$ cat src/rtl/spart_fifo.sv
// SPART with independent TX/RX FIFOs, a 16x-oversampled receiver and sticky error flags.
// Define SPART_PARITY_EN to add an even parity bit and the parity_err output.
module spart_fifo #(
  parameter int unsigned DATA_W   = 8,
  parameter int unsigned TX_DEPTH = 16,
  parameter int unsigned RX_DEPTH = 16,
  parameter int unsigned OVS_DIV  = 54
) (
  input  logic                      clk,
  input  logic                      rst,
  input  logic                      send,
  input  logic [DATA_W-1:0]         send_data,
  output logic                      full,
  input  logic                      rd,
  output logic                      rcv_valid,
  output logic [DATA_W-1:0]         receive_data,
  output logic [$clog2(RX_DEPTH):0] rx_count,
  output logic                      frame_err,
  output logic                      overrun_err,
`ifdef SPART_PARITY_EN
  output logic                      parity_err,
`endif
  input  logic                      err_clr,
  output logic                      txd,
  input  logic                      rxd
);

  localparam int unsigned TXAW     = $clog2(TX_DEPTH);
  localparam int unsigned RXAW     = $clog2(RX_DEPTH);
  localparam int unsigned BIT_CLKS = 16 * OVS_DIV;
  localparam int unsigned BCW      = $clog2(BIT_CLKS);
  localparam int unsigned OVW      = (OVS_DIV > 1) ? $clog2(OVS_DIV) : 1;
  localparam int unsigned BIW      = $clog2(DATA_W + 1);
`ifdef SPART_PARITY_EN
  localparam bit PAR_EN = 1'b1;
`else
  localparam bit PAR_EN = 1'b0;
`endif

  typedef enum logic [2:0] {StTxIdle, StTxStart, StTxData, StTxParity, StTxStop} tx_state_e;
  typedef enum logic [2:0] {StRxIdle, StRxStart, StRxData, StRxParity, StRxStop} rx_state_e;

  // ---------------------------------------------------------------- TX FIFO
  logic [DATA_W-1:0] tx_mem [TX_DEPTH];
  logic [TXAW-1:0]   tx_wptr_q, tx_rptr_q;
  logic [TXAW:0]     tx_cnt_q;
  logic              tx_push, tx_pop, tx_empty;

  assign tx_empty = (tx_cnt_q == '0);
  assign full     = (tx_cnt_q == (TXAW+1)'(TX_DEPTH));
  assign tx_push  = send && !full;

  always_ff @(posedge clk) begin
    if (rst) begin
      tx_wptr_q <= '0;
      tx_rptr_q <= '0;
      tx_cnt_q  <= '0;
    end else begin
      if (tx_push) tx_wptr_q <= tx_wptr_q + TXAW'(1);
      if (tx_pop)  tx_rptr_q <= tx_rptr_q + TXAW'(1);
      case ({tx_push, tx_pop})
        2'b10:   tx_cnt_q <= tx_cnt_q + (TXAW+1)'(1);
        2'b01:   tx_cnt_q <= tx_cnt_q - (TXAW+1)'(1);
        default: tx_cnt_q <= tx_cnt_q;
      endcase
    end
  end

  always_ff @(posedge clk) begin
    if (tx_push) tx_mem[tx_wptr_q] <= send_data;
  end

  // ---------------------------------------------------------------- TX FSM
  tx_state_e         tx_state_q, tx_state_d;
  logic [BCW-1:0]    tx_clk_cnt_q;
  logic [BIW-1:0]    tx_bit_idx_q;
  logic [DATA_W-1:0] tx_shift_q;
  logic              tx_par_q;
  logic              tx_bit_done, tx_last_bit;

  assign tx_bit_done = (tx_clk_cnt_q == BCW'(BIT_CLKS - 1));
  assign tx_last_bit = (tx_bit_idx_q == BIW'(DATA_W - 1));

  always_ff @(posedge clk) begin
    if (rst) tx_state_q <= StTxIdle;
    else     tx_state_q <= tx_state_d;
  end

  always_comb begin
    tx_state_d = tx_state_q;
    tx_pop     = 1'b0;
    case (tx_state_q)
      StTxIdle: begin
        if (!tx_empty) begin
          tx_pop     = 1'b1;
          tx_state_d = StTxStart;
        end
      end
      StTxStart:  if (tx_bit_done) tx_state_d = StTxData;
      StTxData:   if (tx_bit_done && tx_last_bit) tx_state_d = PAR_EN ? StTxParity : StTxStop;
      StTxParity: if (tx_bit_done) tx_state_d = StTxStop;
      StTxStop: begin
        // Chain straight into the next frame so bursts have no idle gap.
        if (tx_bit_done) begin
          if (!tx_empty) begin
            tx_pop     = 1'b1;
            tx_state_d = StTxStart;
          end else begin
            tx_state_d = StTxIdle;
          end
        end
      end
      default: tx_state_d = StTxIdle;
    endcase
  end

  always_comb begin
    txd = 1'b1;
    case (tx_state_q)
      StTxStart:  txd = 1'b0;
      StTxData:   txd = tx_shift_q[0];
      StTxParity: txd = tx_par_q;
      default:    txd = 1'b1;
    endcase
  end

  always_ff @(posedge clk) begin
    if (rst) begin
      tx_clk_cnt_q <= '0;
      tx_bit_idx_q <= '0;
      tx_shift_q   <= '0;
      tx_par_q     <= 1'b0;
    end else if (tx_pop) begin
      tx_clk_cnt_q <= '0;
      tx_bit_idx_q <= '0;
      tx_shift_q   <= tx_mem[tx_rptr_q];
      tx_par_q     <= ^tx_mem[tx_rptr_q];
    end else if (tx_state_q != StTxIdle) begin
      if (tx_bit_done) begin
        tx_clk_cnt_q <= '0;
        if (tx_state_q == StTxData) begin
          tx_shift_q   <= tx_shift_q >> 1;
          tx_bit_idx_q <= tx_bit_idx_q + BIW'(1);
        end
      end else begin
        tx_clk_cnt_q <= tx_clk_cnt_q + BCW'(1);
      end
    end
  end

  // ---------------------------------------------------------------- RX front end
  logic           rxd_meta_q, rxd_sync_q, rxd_prev_q;
  logic [OVW-1:0] ovs_cnt_q;
  logic           rx_tick, rx_fall;

  always_ff @(posedge clk) begin
    if (rst) begin
      rxd_meta_q <= 1'b1;
      rxd_sync_q <= 1'b1;
      rxd_prev_q <= 1'b1;
      ovs_cnt_q  <= '0;
    end else begin
      rxd_meta_q <= rxd;
      rxd_sync_q <= rxd_meta_q;
      rxd_prev_q <= rxd_sync_q;
      ovs_cnt_q  <= rx_tick ? '0 : ovs_cnt_q + OVW'(1);
    end
  end

  assign rx_tick = (ovs_cnt_q == OVW'(OVS_DIV - 1));
  assign rx_fall = rxd_prev_q && !rxd_sync_q;

  // ---------------------------------------------------------------- RX FSM
  rx_state_e         rx_state_q, rx_state_d;
  logic [3:0]        rx_sub_q;
  logic [BIW-1:0]    rx_bit_idx_q;
  logic [DATA_W-1:0] rx_shift_q;
  logic              rx_par_bad_q, rx_push_q;
  logic              rx_mid, rx_start_smp, rx_last_bit;
  logic              rx_stop_smp, rx_good, frame_set;

  assign rx_start_smp = rx_tick && (rx_sub_q == 4'd7);
  assign rx_mid       = rx_tick && (rx_sub_q == 4'd15);
  assign rx_last_bit  = (rx_bit_idx_q == BIW'(DATA_W - 1));

  always_ff @(posedge clk) begin
    if (rst) rx_state_q <= StRxIdle;
    else     rx_state_q <= rx_state_d;
  end

  always_comb begin
    rx_state_d = rx_state_q;
    case (rx_state_q)
      StRxIdle:   if (rx_fall) rx_state_d = StRxStart;
      StRxStart:  if (rx_start_smp) rx_state_d = rxd_sync_q ? StRxIdle : StRxData;
      StRxData:   if (rx_mid && rx_last_bit) rx_state_d = PAR_EN ? StRxParity : StRxStop;
      StRxParity: if (rx_mid) rx_state_d = StRxStop;
      StRxStop:   if (rx_mid) rx_state_d = StRxIdle;
      default:    rx_state_d = StRxIdle;
    endcase
  end

  always_comb begin
    rx_stop_smp = (rx_state_q == StRxStop) && rx_mid;
    rx_good     = rx_stop_smp && rxd_sync_q && !(PAR_EN && rx_par_bad_q);
    frame_set   = rx_stop_smp && !rxd_sync_q;
  end

  always_ff @(posedge clk) begin
    if (rst) begin
      rx_sub_q     <= '0;
      rx_bit_idx_q <= '0;
      rx_shift_q   <= '0;
      rx_par_bad_q <= 1'b0;
      rx_push_q    <= 1'b0;
    end else begin
      rx_push_q <= rx_good;
      if (rx_state_q == StRxIdle) begin
        if (rx_fall) begin
          rx_sub_q     <= '0;
          rx_bit_idx_q <= '0;
          rx_par_bad_q <= 1'b0;
        end
      end else if (rx_tick) begin
        // Restart the sub-bit phase at the start-bit centre; later samples wrap at 16.
        rx_sub_q <= (rx_state_q == StRxStart && rx_sub_q == 4'd7) ? 4'd0 : rx_sub_q + 4'd1;
      end
      if (rx_state_q == StRxData && rx_mid) begin
        rx_shift_q   <= {rxd_sync_q, rx_shift_q[DATA_W-1:1]};
        rx_bit_idx_q <= rx_bit_idx_q + BIW'(1);
      end
      if (rx_state_q == StRxParity && rx_mid) rx_par_bad_q <= rxd_sync_q ^ (^rx_shift_q);
    end
  end

  // ---------------------------------------------------------------- RX FIFO
  logic [DATA_W-1:0] rx_mem [RX_DEPTH];
  logic [RXAW-1:0]   rx_wptr_q, rx_rptr_q;
  logic [RXAW:0]     rx_cnt_q;
  logic              rx_full, rx_pop, rx_accept, ovr_set;

  assign rcv_valid    = (rx_cnt_q != '0);
  assign rx_full      = (rx_cnt_q == (RXAW+1)'(RX_DEPTH));
  assign rx_pop       = rd && rcv_valid;
  // A pop in the same cycle frees the slot, so a full FIFO still accepts the byte.
  assign rx_accept    = rx_push_q && (!rx_full || rx_pop);
  assign ovr_set      = rx_push_q && !rx_accept;
  assign receive_data = rcv_valid ? rx_mem[rx_rptr_q] : '0;
  assign rx_count     = rx_cnt_q;

  always_ff @(posedge clk) begin
    if (rst) begin
      rx_wptr_q <= '0;
      rx_rptr_q <= '0;
      rx_cnt_q  <= '0;
    end else begin
      if (rx_accept) rx_wptr_q <= rx_wptr_q + RXAW'(1);
      if (rx_pop)    rx_rptr_q <= rx_rptr_q + RXAW'(1);
      case ({rx_accept, rx_pop})
        2'b10:   rx_cnt_q <= rx_cnt_q + (RXAW+1)'(1);
        2'b01:   rx_cnt_q <= rx_cnt_q - (RXAW+1)'(1);
        default: rx_cnt_q <= rx_cnt_q;
      endcase
    end
  end

  always_ff @(posedge clk) begin
    if (rx_accept) rx_mem[rx_wptr_q] <= rx_shift_q;
  end

  // ---------------------------------------------------------------- sticky flags
  logic frame_err_q, overrun_err_q;

  always_ff @(posedge clk) begin
    if (rst) begin
      frame_err_q   <= 1'b0;
      overrun_err_q <= 1'b0;
    end else begin
      frame_err_q   <= frame_set || (frame_err_q && !err_clr);
      overrun_err_q <= ovr_set || (overrun_err_q && !err_clr);
    end
  end

  assign frame_err   = frame_err_q;
  assign overrun_err = overrun_err_q;

`ifdef SPART_PARITY_EN
  logic parity_err_q, parity_set;

  assign parity_set = rx_stop_smp && rxd_sync_q && rx_par_bad_q;

  always_ff @(posedge clk) begin
    if (rst) parity_err_q <= 1'b0;
    else     parity_err_q <= parity_set || (parity_err_q && !err_clr);
  end

  assign parity_err = parity_err_q;
`endif

endmodule

$ cat config.mk
export PLATFORM = ihp-sg13g2
export DESIGN_NAME = spart_fifo
export DESIGN_NICKNAME = d
export VERILOG_FILES = /design/src/rtl/spart_fifo.sv
export SDC_FILE = /design/constraint.sdc
export NUM_CORES = 1
export LEC_CHECK = 0
export BUFFER_PORTS_ARGS = -buffer_cell sg13g2_buf_2
export CAP_MARGIN = 10
export CORE_MARGIN = 17
export CORE_UTILIZATION = 42
export DETAILED_ROUTE_END_ITERATION = 8
export GPL_ROUTABILITY_DRIVEN = 0
export SYNTH_ARGS = -nofsm -noshare
export SYNTH_HDL_FRONTEND = slang
export SYNTH_SLANG_ARGS = --single-unit
$ cat constraint.sdc
create_clock -name clk -period 3.33 [get_ports clk]
set_input_delay 0.333 -clock clk [delete_from_list [all_inputs] [get_ports clk]]
set_output_delay 0.333 -clock clk [all_outputs]
set_load 0.03 [all_outputs]
# After elaboration in Yosys (flattened, before gate mapping)
# Memories as Yosys holds them, arrays and structs flattened. A register that Yosys moved wholly into a read port is not among the register bits.
# Index checks and enable logic that the tools add are counted.
# classes
add_sub_neg,13
n_reduce_logical,46
eq_ne,30
mux,40
# op_table
cell,n
two-way mux 4 bit,10
two-way mux 8 bit,5
two-way mux 3 bit,10
one-hot mux 3 bit (5 select lines),2
"adder 4 x 1 -> 4 bit, second input constant",7
"!= test 2 bit, second input constant",10
one-hot mux 5 bit (2 select lines),2
logical AND 1 bit,16
nonzero test 2 bit,8
"== test 3 x 2 -> 1 bit, second input constant",4
"== test 4 x 3 -> 1 bit, second input constant",3
"adder 10 x 1 -> 10 bit, second input constant",1
"adder 5 x 1 -> 5 bit, second input constant",2
"== test 10 bit, second input constant",1
"== test 5 bit, second input constant",2
two-way mux 10 bit,1
AND reduction 5 bit,2
"subtractor 5 x 1 -> 5 bit, second input constant",2
parity 8 bit,1
two-way mux 1 bit,7
"adder 6 x 1 -> 6 bit, second input constant",1
"== test 3 x 1 -> 1 bit, second input constant",2
"== test 3 bit, second input constant",2
"== test 6 bit, second input constant",1
other kinds (15),27
# word_totals
regBits,83
out_inout_bits,18
mem_bits_rw,256
word_cells,153
mem_count,2
# memory_table
memory,depth,width,rd,rd_ports_with_merged_regs,write_ports,line_no,text
rx_mem,16,8,1,1,1,237,logic [DATA_W-1:0] rx_mem [RX_DEPTH];
tx_mem,16,8,1,1,1,44,logic [DATA_W-1:0] tx_mem [TX_DEPTH];

# Longest topological paths before layout
# Gate-level depths: netlist of run 1.
# logic_depth
ltp_word,7
mapped_depth,9

# Worst setup path after synthesis of run 1
# Ideal clock, no wire load.
# synth_timing
path_type,reg2out
start,register with a tool-made name
end,output receive_data[3]
required_ps,2997
arrival_time_ps,1288
slack_ps,1709
path_buffers,2
path_stages_with_launch,6
path_cell_list,dfrbpq_1 buf_1 buf_1 mux4_1 mux4_1 and2_1
# synth_rtl
item,line_no,text
to (decl),16,"output logic [DATA_W-1:0] receive_data,"

==> flow_summary.ini, run 1 <==
[sta]
hold_viol_final = 0
setup_viol = 0
min_period_over_period_pct = 70.9
drv_fanout = 0
fin_skew_ps = 6.17
rsz0062_at_grt = false
maxSlewHeadroom_pct = 52.0
max_slew.worst_pin.slew_ps = 1200
finalMaxSlewViolations = 0
fmax_mhz = 424
period_minus_slack_ps = 2360
setup_tns_ps = 0

[clock_tree]
htreeDepth = 3
cts_tree = done
post-cts-setup-buffers = 0
clock-sinks = 347
ctsHoldBuffers = 0
clockBufferDepth = 3
clk_pin_slew_ps = 20
ctsRootBufferMaster = buf_8
clk_latency_ps = 320
post_cts_resized = 0
cts_buffers = 53

[critical_path]
cp-end-kind = output port
cp_common_cell = buf_1
cp_cell_sequence = buf_1 > buf_1 > mux4_1 > mux2_1 > nor2_1 > a221oi_1 > buf_2
criticalPathCategory = reg2out
worst-path-max-fanout = 8
cp.arrival_ps = 2030
max_stage_delay_ps = 400
crit_slowest_cell = buf_1
crit_path_start_kind = flip-flop
cp.required_ps = 3000

[worst_hold_path]
hp-class = in2reg

[grt]
grt_antenna_before_repair = 0
grt_util_all_layers_pct = 6.64
grt_max_degree = 9
grt.overflow.total = 0
grt_pass1_vias = 10400
grt_pass1_wl_um = 71400

[pwr]
p_total_uw = 11200
intPower_uw = 9170
clkPwrFrac_pct = 31.5
powerDensity_nw_per_um2 = 325
ir_worst_vdd_mv = 5.72
p_leak_uw = 2.38
pwr-share-seq_pct = 56.5
combPwrFrac_pct = 12.0
p_switching_uw = 2020
p_sw_share_pct = 18.1

[run_status]
outcome = completed

[floorplan]
die_area_um2 = 90200
rows = 69
die_w_um = 300
die_y_um = 300
core-area_um2 = 69400
start_util_pct = 43.0
pin_count = 32
taps = 0

[routing]
drtIter0Drc = 417
remaining_drc_errors = 0
vias = 9722
wl_um = 45400
post_drt_via_cell_ratio = 5.89
post_drt_wl_per_cell_um = 27.5
ant_nets = 0
dr.pass1.iters = 5

[final_layout]
fin_cells = 1650
drive_gt1_share_pct = 6.61
areaGrowthSynthToFinish_pct = 15.7
utilization_pct = 49.7
nets = 1661
diodes = 0

[logic_synthesis]
netlist.area_leader.share_pct = 57.0
synth_cell_type_count = 39
synth_most_common_cell = dfrbpq_1
ys_top_cells_by_count = dfrbpq_1 (347), mux2_1 (263), nor2_1 (79)
syn-mean-instance-area_um2 = 23.7
netlist_top_cells_area = dfrbpq_1 (57%), mux2_1 (16%), mux4_1 (8.6%)
synth_top_area_cell = dfrbpq_1
ys_ff_latch = 347
ys.flop_type = dfrbpq_1
synth-seq-area-share_pct = 57.0
yosysWarnings = 1
synthCells = 1258
synth_area_um2 = 29800

[run]
drv_cap = 0

[placement]
dpl.hpwl_um = 32900
port_buffers = 31
dpl.cell_count = 1592
## flip-flops by register name, summed over array words and instances (netlist names), 3 cells and up, named ones only
| name | cells |
|---|---|
| rx_mem | 128 |
| tx_mem | 128 |
| tx_clk_cnt_q | 10 |
| rx_shift_q | 8 |
| tx_shift_q | 8 |
| ovs_cnt_q | 6 |
| rx_count | 5 |
| tx_cnt_q | 5 |
| rx_bit_idx_q | 4 |
| rx_rptr_q | 4 |
| rx_sub_q | 4 |
| rx_wptr_q | 4 |
| tx_bit_idx_q | 4 |
| tx_rptr_q | 4 |
| tx_wptr_q | 4 |
| rx_state_q | 3 |
| tx_state_q | 3 |
## area by class of cell
cell class	count	area, µm²
clock buffer	58	2430
fill	3734	34900
multi-input combinational	764	11500
tie	347	2520
inverter	25	136
sequential	347	17000
timing repair buffer	109	853
## metrics by stage
| stage | cell area, µm² | hold WS (ps) | worst slack [ps] |
|---|---|---|---|
| after floorplan | 32300 | 266 | 1710 |
| after global placement | 32000 | 273 | 1210 |
| after detailed placement | 32000 | 275 | 1230 |
| after CTS | 34500 | 155 | 920 |
| after global routing | 34500 | 153 | 797 |
| final | 34500 | 190 | 970 |
## cells by family after synthesis
group / synth area share (%)
DFF: 57.0
AOI/OAI and AO/OA: 3.30
xor gates and xnor gates: 2.24
other: 0.0244
buffers and inverters: 4.24
and+or+nand+nor: 8.57
muxes: 24.6
## layout by cell type, fill, tap and decap left out, drive strengths merged, types with 16 or more instances in the layout
master	netlist	layout
a21oi	39	39
xor2	19	19
xnor2	27	27
nand2	69	69
nand3	23	23
mux2	263	263
and2	20	20
buf	121	167
nor2	84	84
inv	25	25
a22oi	20	20
dfrbpq	347	347
mux4	67	67
tiehi	1	347
nor2b	16	16
nor3	30	30
o21ai	21	21
## path summary, 6_finish.rpt
| kind | slack (ps) | depth (start not counted) | to | startpoint |
|---|---|---|---|---|
| setup reg to reg | 1320 | 4 | rx_mem[1][0] | rx_count[0] |
| hold reg to reg | 280 | 1 | rxd_sync_q | rxd_meta_q |
| setup / recovery | 970 | 7 | receive_data[5] | flip-flop |
| hold / removal | 190 | 2 | ovs_cnt_q[0] | rst |
## worst max-delay path, delay by kind of cell, from the launching register on
kind	cells	cell delay (ps)
and+or+nand+nor	1	90
DFF	1	290
AOI/OAI and AO/OA	1	60
muxes	2	500
buffers and inverters	3	750
## power groups by stage
stage	clock (µW)	sequential [µW]	combinational [µW]
2_1_floorplan	0	6310	1120
3_3_place_gp	0	6370	1340
3_5_place_dp	0	6370	1350
4_1_cts	3580	6330	1360
5_1_grt	3730	6360	1510
6_report	3530	6320	1350
## per-layer routing
layer   GRT usage [%]  up-vias  wire length [µm]
Metal5              0        -                 0
Metal4         0.0895        0               764
Metal3           10.6       93             19400
Metal2           16.5     4398             25200
Metal1              -     5231                 -
Note: power is estimated with default switching activity, not from simulation.
==> run 2: changes to the inputs <==
==> constraint.sdc (replaced) <==
create_clock -name clk -period 2.1 [get_ports clk]
set_input_delay 0.21 -clock clk [delete_from_list [all_inputs] [get_ports clk]]
set_output_delay 0.21 -clock clk [all_outputs]
set_load 0.03 [all_outputs]
==> flow_summary.ini, run 2 (synthesis gave the netlist of run 1 again) <==
[clock_tree]
cts_tree = done
post_cts_resized = 0
post-cts-setup-buffers = 0
cts_buffers = 53
clockBufferDepth = 3
clk_pin_slew_ps = 30
clock-sinks = 347
htreeDepth = 3
ctsHoldBuffers = 0
clk_latency_ps = 320
ctsRootBufferMaster = buf_8

[grt]
metal4_usage_pct = 0.0990
grt.overflow.total = 0
use_metal2_pct = 17.0
grt_use_metal3_pct = 10.6
grt_util_all_layers_pct = 6.77
grt_antenna_before_repair = 0
grt_pass1_vias = 10700
grt_pass1_wl_um = 72900
grt_max_degree = 9
top_usage_layer = Metal2

[pwr]
ir_worst_vdd_mv = 10.2
p_leak_uw = 2.38
powerDensity_nw_per_um2 = 514
p_total_uw = 17800

[floorplan]
die_w_um = 300
die_y_um = 300
start_util_pct = 43.0
taps = 0
core-area_um2 = 69400
rows = 69
die_area_um2 = 90200
pin_count = 32

[worst_hold_path]
hold-path-cell-count = 2
hp-class = in2reg
min_to = ovs_cnt_q[0]
hp-start = rst

[sta]
min_period_over_period_pct = 91.0
fin_skew_ps = 5.62
setup_tns_ps = 0
drv_fanout = 0
hold_viol_final = 0
finalMaxSlewViolations = 0
rsz0062_at_grt = false
fin_ws_ps = 188
period_minus_slack_ps = 1910
fmax_mhz = 523
max_slew.worst_pin.slew_ps = 1000
setup_viol = 0
maxSlewHeadroom_pct = 60.0

[routing]
post_drt_via_cell_ratio = 5.83
drtIter0Drc = 374
dr.pass1.iters = 4
ant_nets = 0
wl_um = 46500
post_drt_wl_per_cell_um = 27.8
remaining_drc_errors = 0
vias = 9746

[run_status]
outcome = completed

[critical_path]
cp.arrival_ps = 1700
regToRegStartpoint = rx_count[0]
r2r_end = rx_mem[2][2]
criticalPathCategory = reg2out
crit_path_start_kind = flip-flop
cp-end-kind = output port
r2r_cells = 4
r2r_slack_ps = 330
worst-path-max-fanout = 8
cp.required_ps = 1890

[final_layout]
drive_gt1_share_pct = 7.06
diodes = 0
fin_cells = 1672
nets = 1683
seq_area_um2 = 17000
areaGrowthSynthToFinish_pct = 16.5
fill_cells = 3724
final_cell_mix = dfrbpq_1 (347), tiehi (347), mux2_1 (263), buf_1 (88), nor2_1 (79)
utilization_pct = 50.0
top_regs = rx_mem x128, tx_mem x128, tx_clk_cnt_q x10
multi_input_area_um2 = 11500

[placement]
dpl.cell_count = 1614
dpl.hpwl_um = 34200
post-place-ws_ps = 264
port_buffers = 31

[run]
drv_cap = 0
-- run 2: cell count changes in the layout (fill, tap and decap cells not counted) --
cell / change
buf_2: +4
buf_1: +13
buf_4: +1
buf_8: +4
-- run 2: critical path, cell delays in order, from the launching register on --
cell and delay [ps]:
dfrbpq_1 230, nor4_1 230, buf_2 140, buf_1 210, nand2_1 300, and2_1 150, buf_2 110
-- run 2: layout make-up --
class                   count  area share [%]
clock buffers              58            7.01
inverters                  25           0.392
multi-input cells         764            33.2
flip-flops and latches    347            49.0
tie cells                 347            7.25
repair buffers            131            3.15
-- run 2: per-stage QoR --
step | hold WS, ps | area [µm²]
floorplan | 266 | 32300
global placement | 292 | 32300
detailed placement | 299 | 32300
CTS | 12.6 | 34700
global route | 14.4 | 34700
finish | 50.7 | 34700
-- run 2: where the power goes --
group          switching, µW  internal, µW  total [µW]
clock                   1910          3680        5600
sequential               252          9770       10000
combinational           1110          1100        2210
total                   3270         14600       17800
-- run 2: worst max path at each step --
stage	startpoint	slack, ps	end
floorplan	flip-flop	600	receive_data[3]
global placement	rd	300	rx_mem[2][5]
detailed placement	rd	260	rx_mem[2][2]
CTS	rx_count[0]	130	receive_data[3]
global route	rx_count[0]	0.1	receive_data[3]
finish	rx_count[0]	190	receive_data[3]
-- run 2: per-layer routing --
| metal | vias to the layer above | wire length [µm] |
|---|---|---|
| Metal3 | 85 | 19700 |
| Metal2 | 4387 | 26100 |
| Metal5 | - | 12 |
| Metal1 | 5270 | - |
| Metal4 | 4 | 681 |
==> run 3: changes to the inputs <==
==> constraint.sdc (replaced) <==
create_clock -name clk -period 2.1 [get_ports clk]
set_input_delay 0.42 -clock clk [delete_from_list [all_inputs] [get_ports clk]]
set_output_delay 0.42 -clock clk [all_outputs]
set_load 0.03 [all_outputs]
==> flow_summary.ini, run 3 (synthesis gave the netlist of run 1 again) <==
[final_layout]
mostFrequentLayoutCell = tiehi
top_regs = rx_mem x128, tx_mem x128, tx_clk_cnt_q x10
nets = 1687
diodes = 0
drive_gt1_share_pct = 7.28
final_cell_mix = tiehi (347), dfrbpq_1 (345), mux2_1 (263), buf_1 (90), nor2_1 (79)
utilization_pct = 50.1
areaGrowthSynthToFinish_pct = 16.5

[floorplan]
core-area_um2 = 69400
die_area_um2 = 90200
die_w_um = 300
die_y_um = 300
pin_count = 32
rows = 69
start_util_pct = 43.0
taps = 0

[clock_tree]
ctsRootBufferMaster = buf_8
cts_tree = done
post-cts-setup-buffers = 0
htreeDepth = 3
clock-sinks = 347
clockBufferDepth = 3
clk_pin_slew_ps = 30
clk_latency_ps = 330
cts_buffers = 53

[sta]
setup_tns_ps = 0
period_minus_slack_ps = 1960
fin_skew_ps = 8.65
rsz0062_at_grt = false
maxSlewHeadroom_pct = 72.8
finalMaxSlewViolations = 0
drv_fanout = 0
fmax_mhz = 510
setup_viol = 0
max_slew.worst_pin.slew_ps = 681
hold_viol_final = 0
min_period_over_period_pct = 93.4

[worst_hold_path]
hold-path-cell-count = 2
hp-start = rst
hp-class = in2reg
min_to = ovs_cnt_q[0]

[critical_path]
cp.required_ps = 1680
cp_cell_sequence = buf_8 > buf_8 > buf_8 > mux4_1 > mux4_1 > and2_1 > buf_2
max_stage_delay_ps = 320
cp.arrival_ps = 1540
worstPathBufferInverterCount = 4
cp_common_cell = buf_8
worst-path-max-fanout = 8
r2r_slack_ps = 290
crit_slowest_cell = dfrbpq_1
cp-end-kind = output port
criticalPathCategory = reg2out
cp_top_family = buffers and inverters
r2r_end = tx_par_q
r2r_cells = 8
crit_path_start_kind = flip-flop

[pwr]
ir_worst_vdd_mv = 9.70
p_leak_uw = 2.37
powerDensity_nw_per_um2 = 513

[routing]
vias = 9857
wl_um = 46300
dr.pass1.iters = 4
remaining_drc_errors = 0
drtIter0Drc = 434
ant_nets = 0
post_drt_via_cell_ratio = 5.88
post_drt_wl_per_cell_um = 27.6

[grt]
grt_antenna_before_repair = 0
grt_util_all_layers_pct = 6.73
grt_max_degree = 9
grt.overflow.total = 0
grt_pass1_vias = 10600
grt_pass1_wl_um = 72500

[placement]
dpl.hpwl_um = 33800
port_buffers = 31

[run_status]
outcome = completed

[run]
drv_cap = 0
## run 3: cell types whose count changed in the layout (fill, tap and decap cells not counted)
cell      before  now
buf_2         38   41
buf_1         88   90
dfrbpq_1     347  345
dfrbpq_2       0    2
buf_8         13   12
## run 3: how the worst max path moves through the flow
stage / start / endpoint / depth (start not counted)
6_report: flip-flop / receive_data[3] / 7
5_1_grt: flip-flop / receive_data[6] / 7
4_1_cts: flip-flop / receive_data[3] / 7
3_5_place_dp: flip-flop / tx_par_q / 8
3_3_place_gp: rd / rx_mem[12][4] / 5
2_1_floorplan: flip-flop / receive_data[3] / 5
## run 3: routing by layer
metal | vias to the layer above | routed length, µm | GRT usage [%] | part of all wire [%]
Metal5 | - | 30 | 0 | 0.065
Metal4 | 6 | 662 | 0 | 1.4
Metal3 | 111 | 19600 | 10.5 | 42
Metal2 | 4451 | 26000 | 17.0 | 56
Metal1 | 5289 | - | - | -
## run 3: power by group
| group | switching (µW) | internal, µW | total [µW] |
|---|---|---|---|
| sequential | 257 | 9770 | 10000 |
| combinational | 1060 | 1110 | 2180 |
| clock | 1920 | 3680 | 5610 |
## run 3: what timing repair did
action / in CTS / in global routing
hold buffers: 0 / 0
resized for setup: 2 / 3
endpoints found under the setup margin: 6 / 8
## run 3: area by class of cell
cell class,count,area [µm²]
timing repair buffer,135,1110
fill,3719,34600
inverter,25,136
tie,347,2520
multi-input combinational,764,11500
clock buffer,58,2430
sequential,347,17000
## run 3: metrics by stage
stage	cell area (µm²)	setup slack [ps]	power, µW	hold WS [ps]	cells
after floorplan	32300	392	11800	266	1604
after global placement	32300	321	12200	275	1618
after detailed placement	32300	287	12300	273	1618
after CTS	34700	15.0	17900	222	1676
after global routing	34700	0.728	18400	210	1676
final	34700	138	17800	253	1676
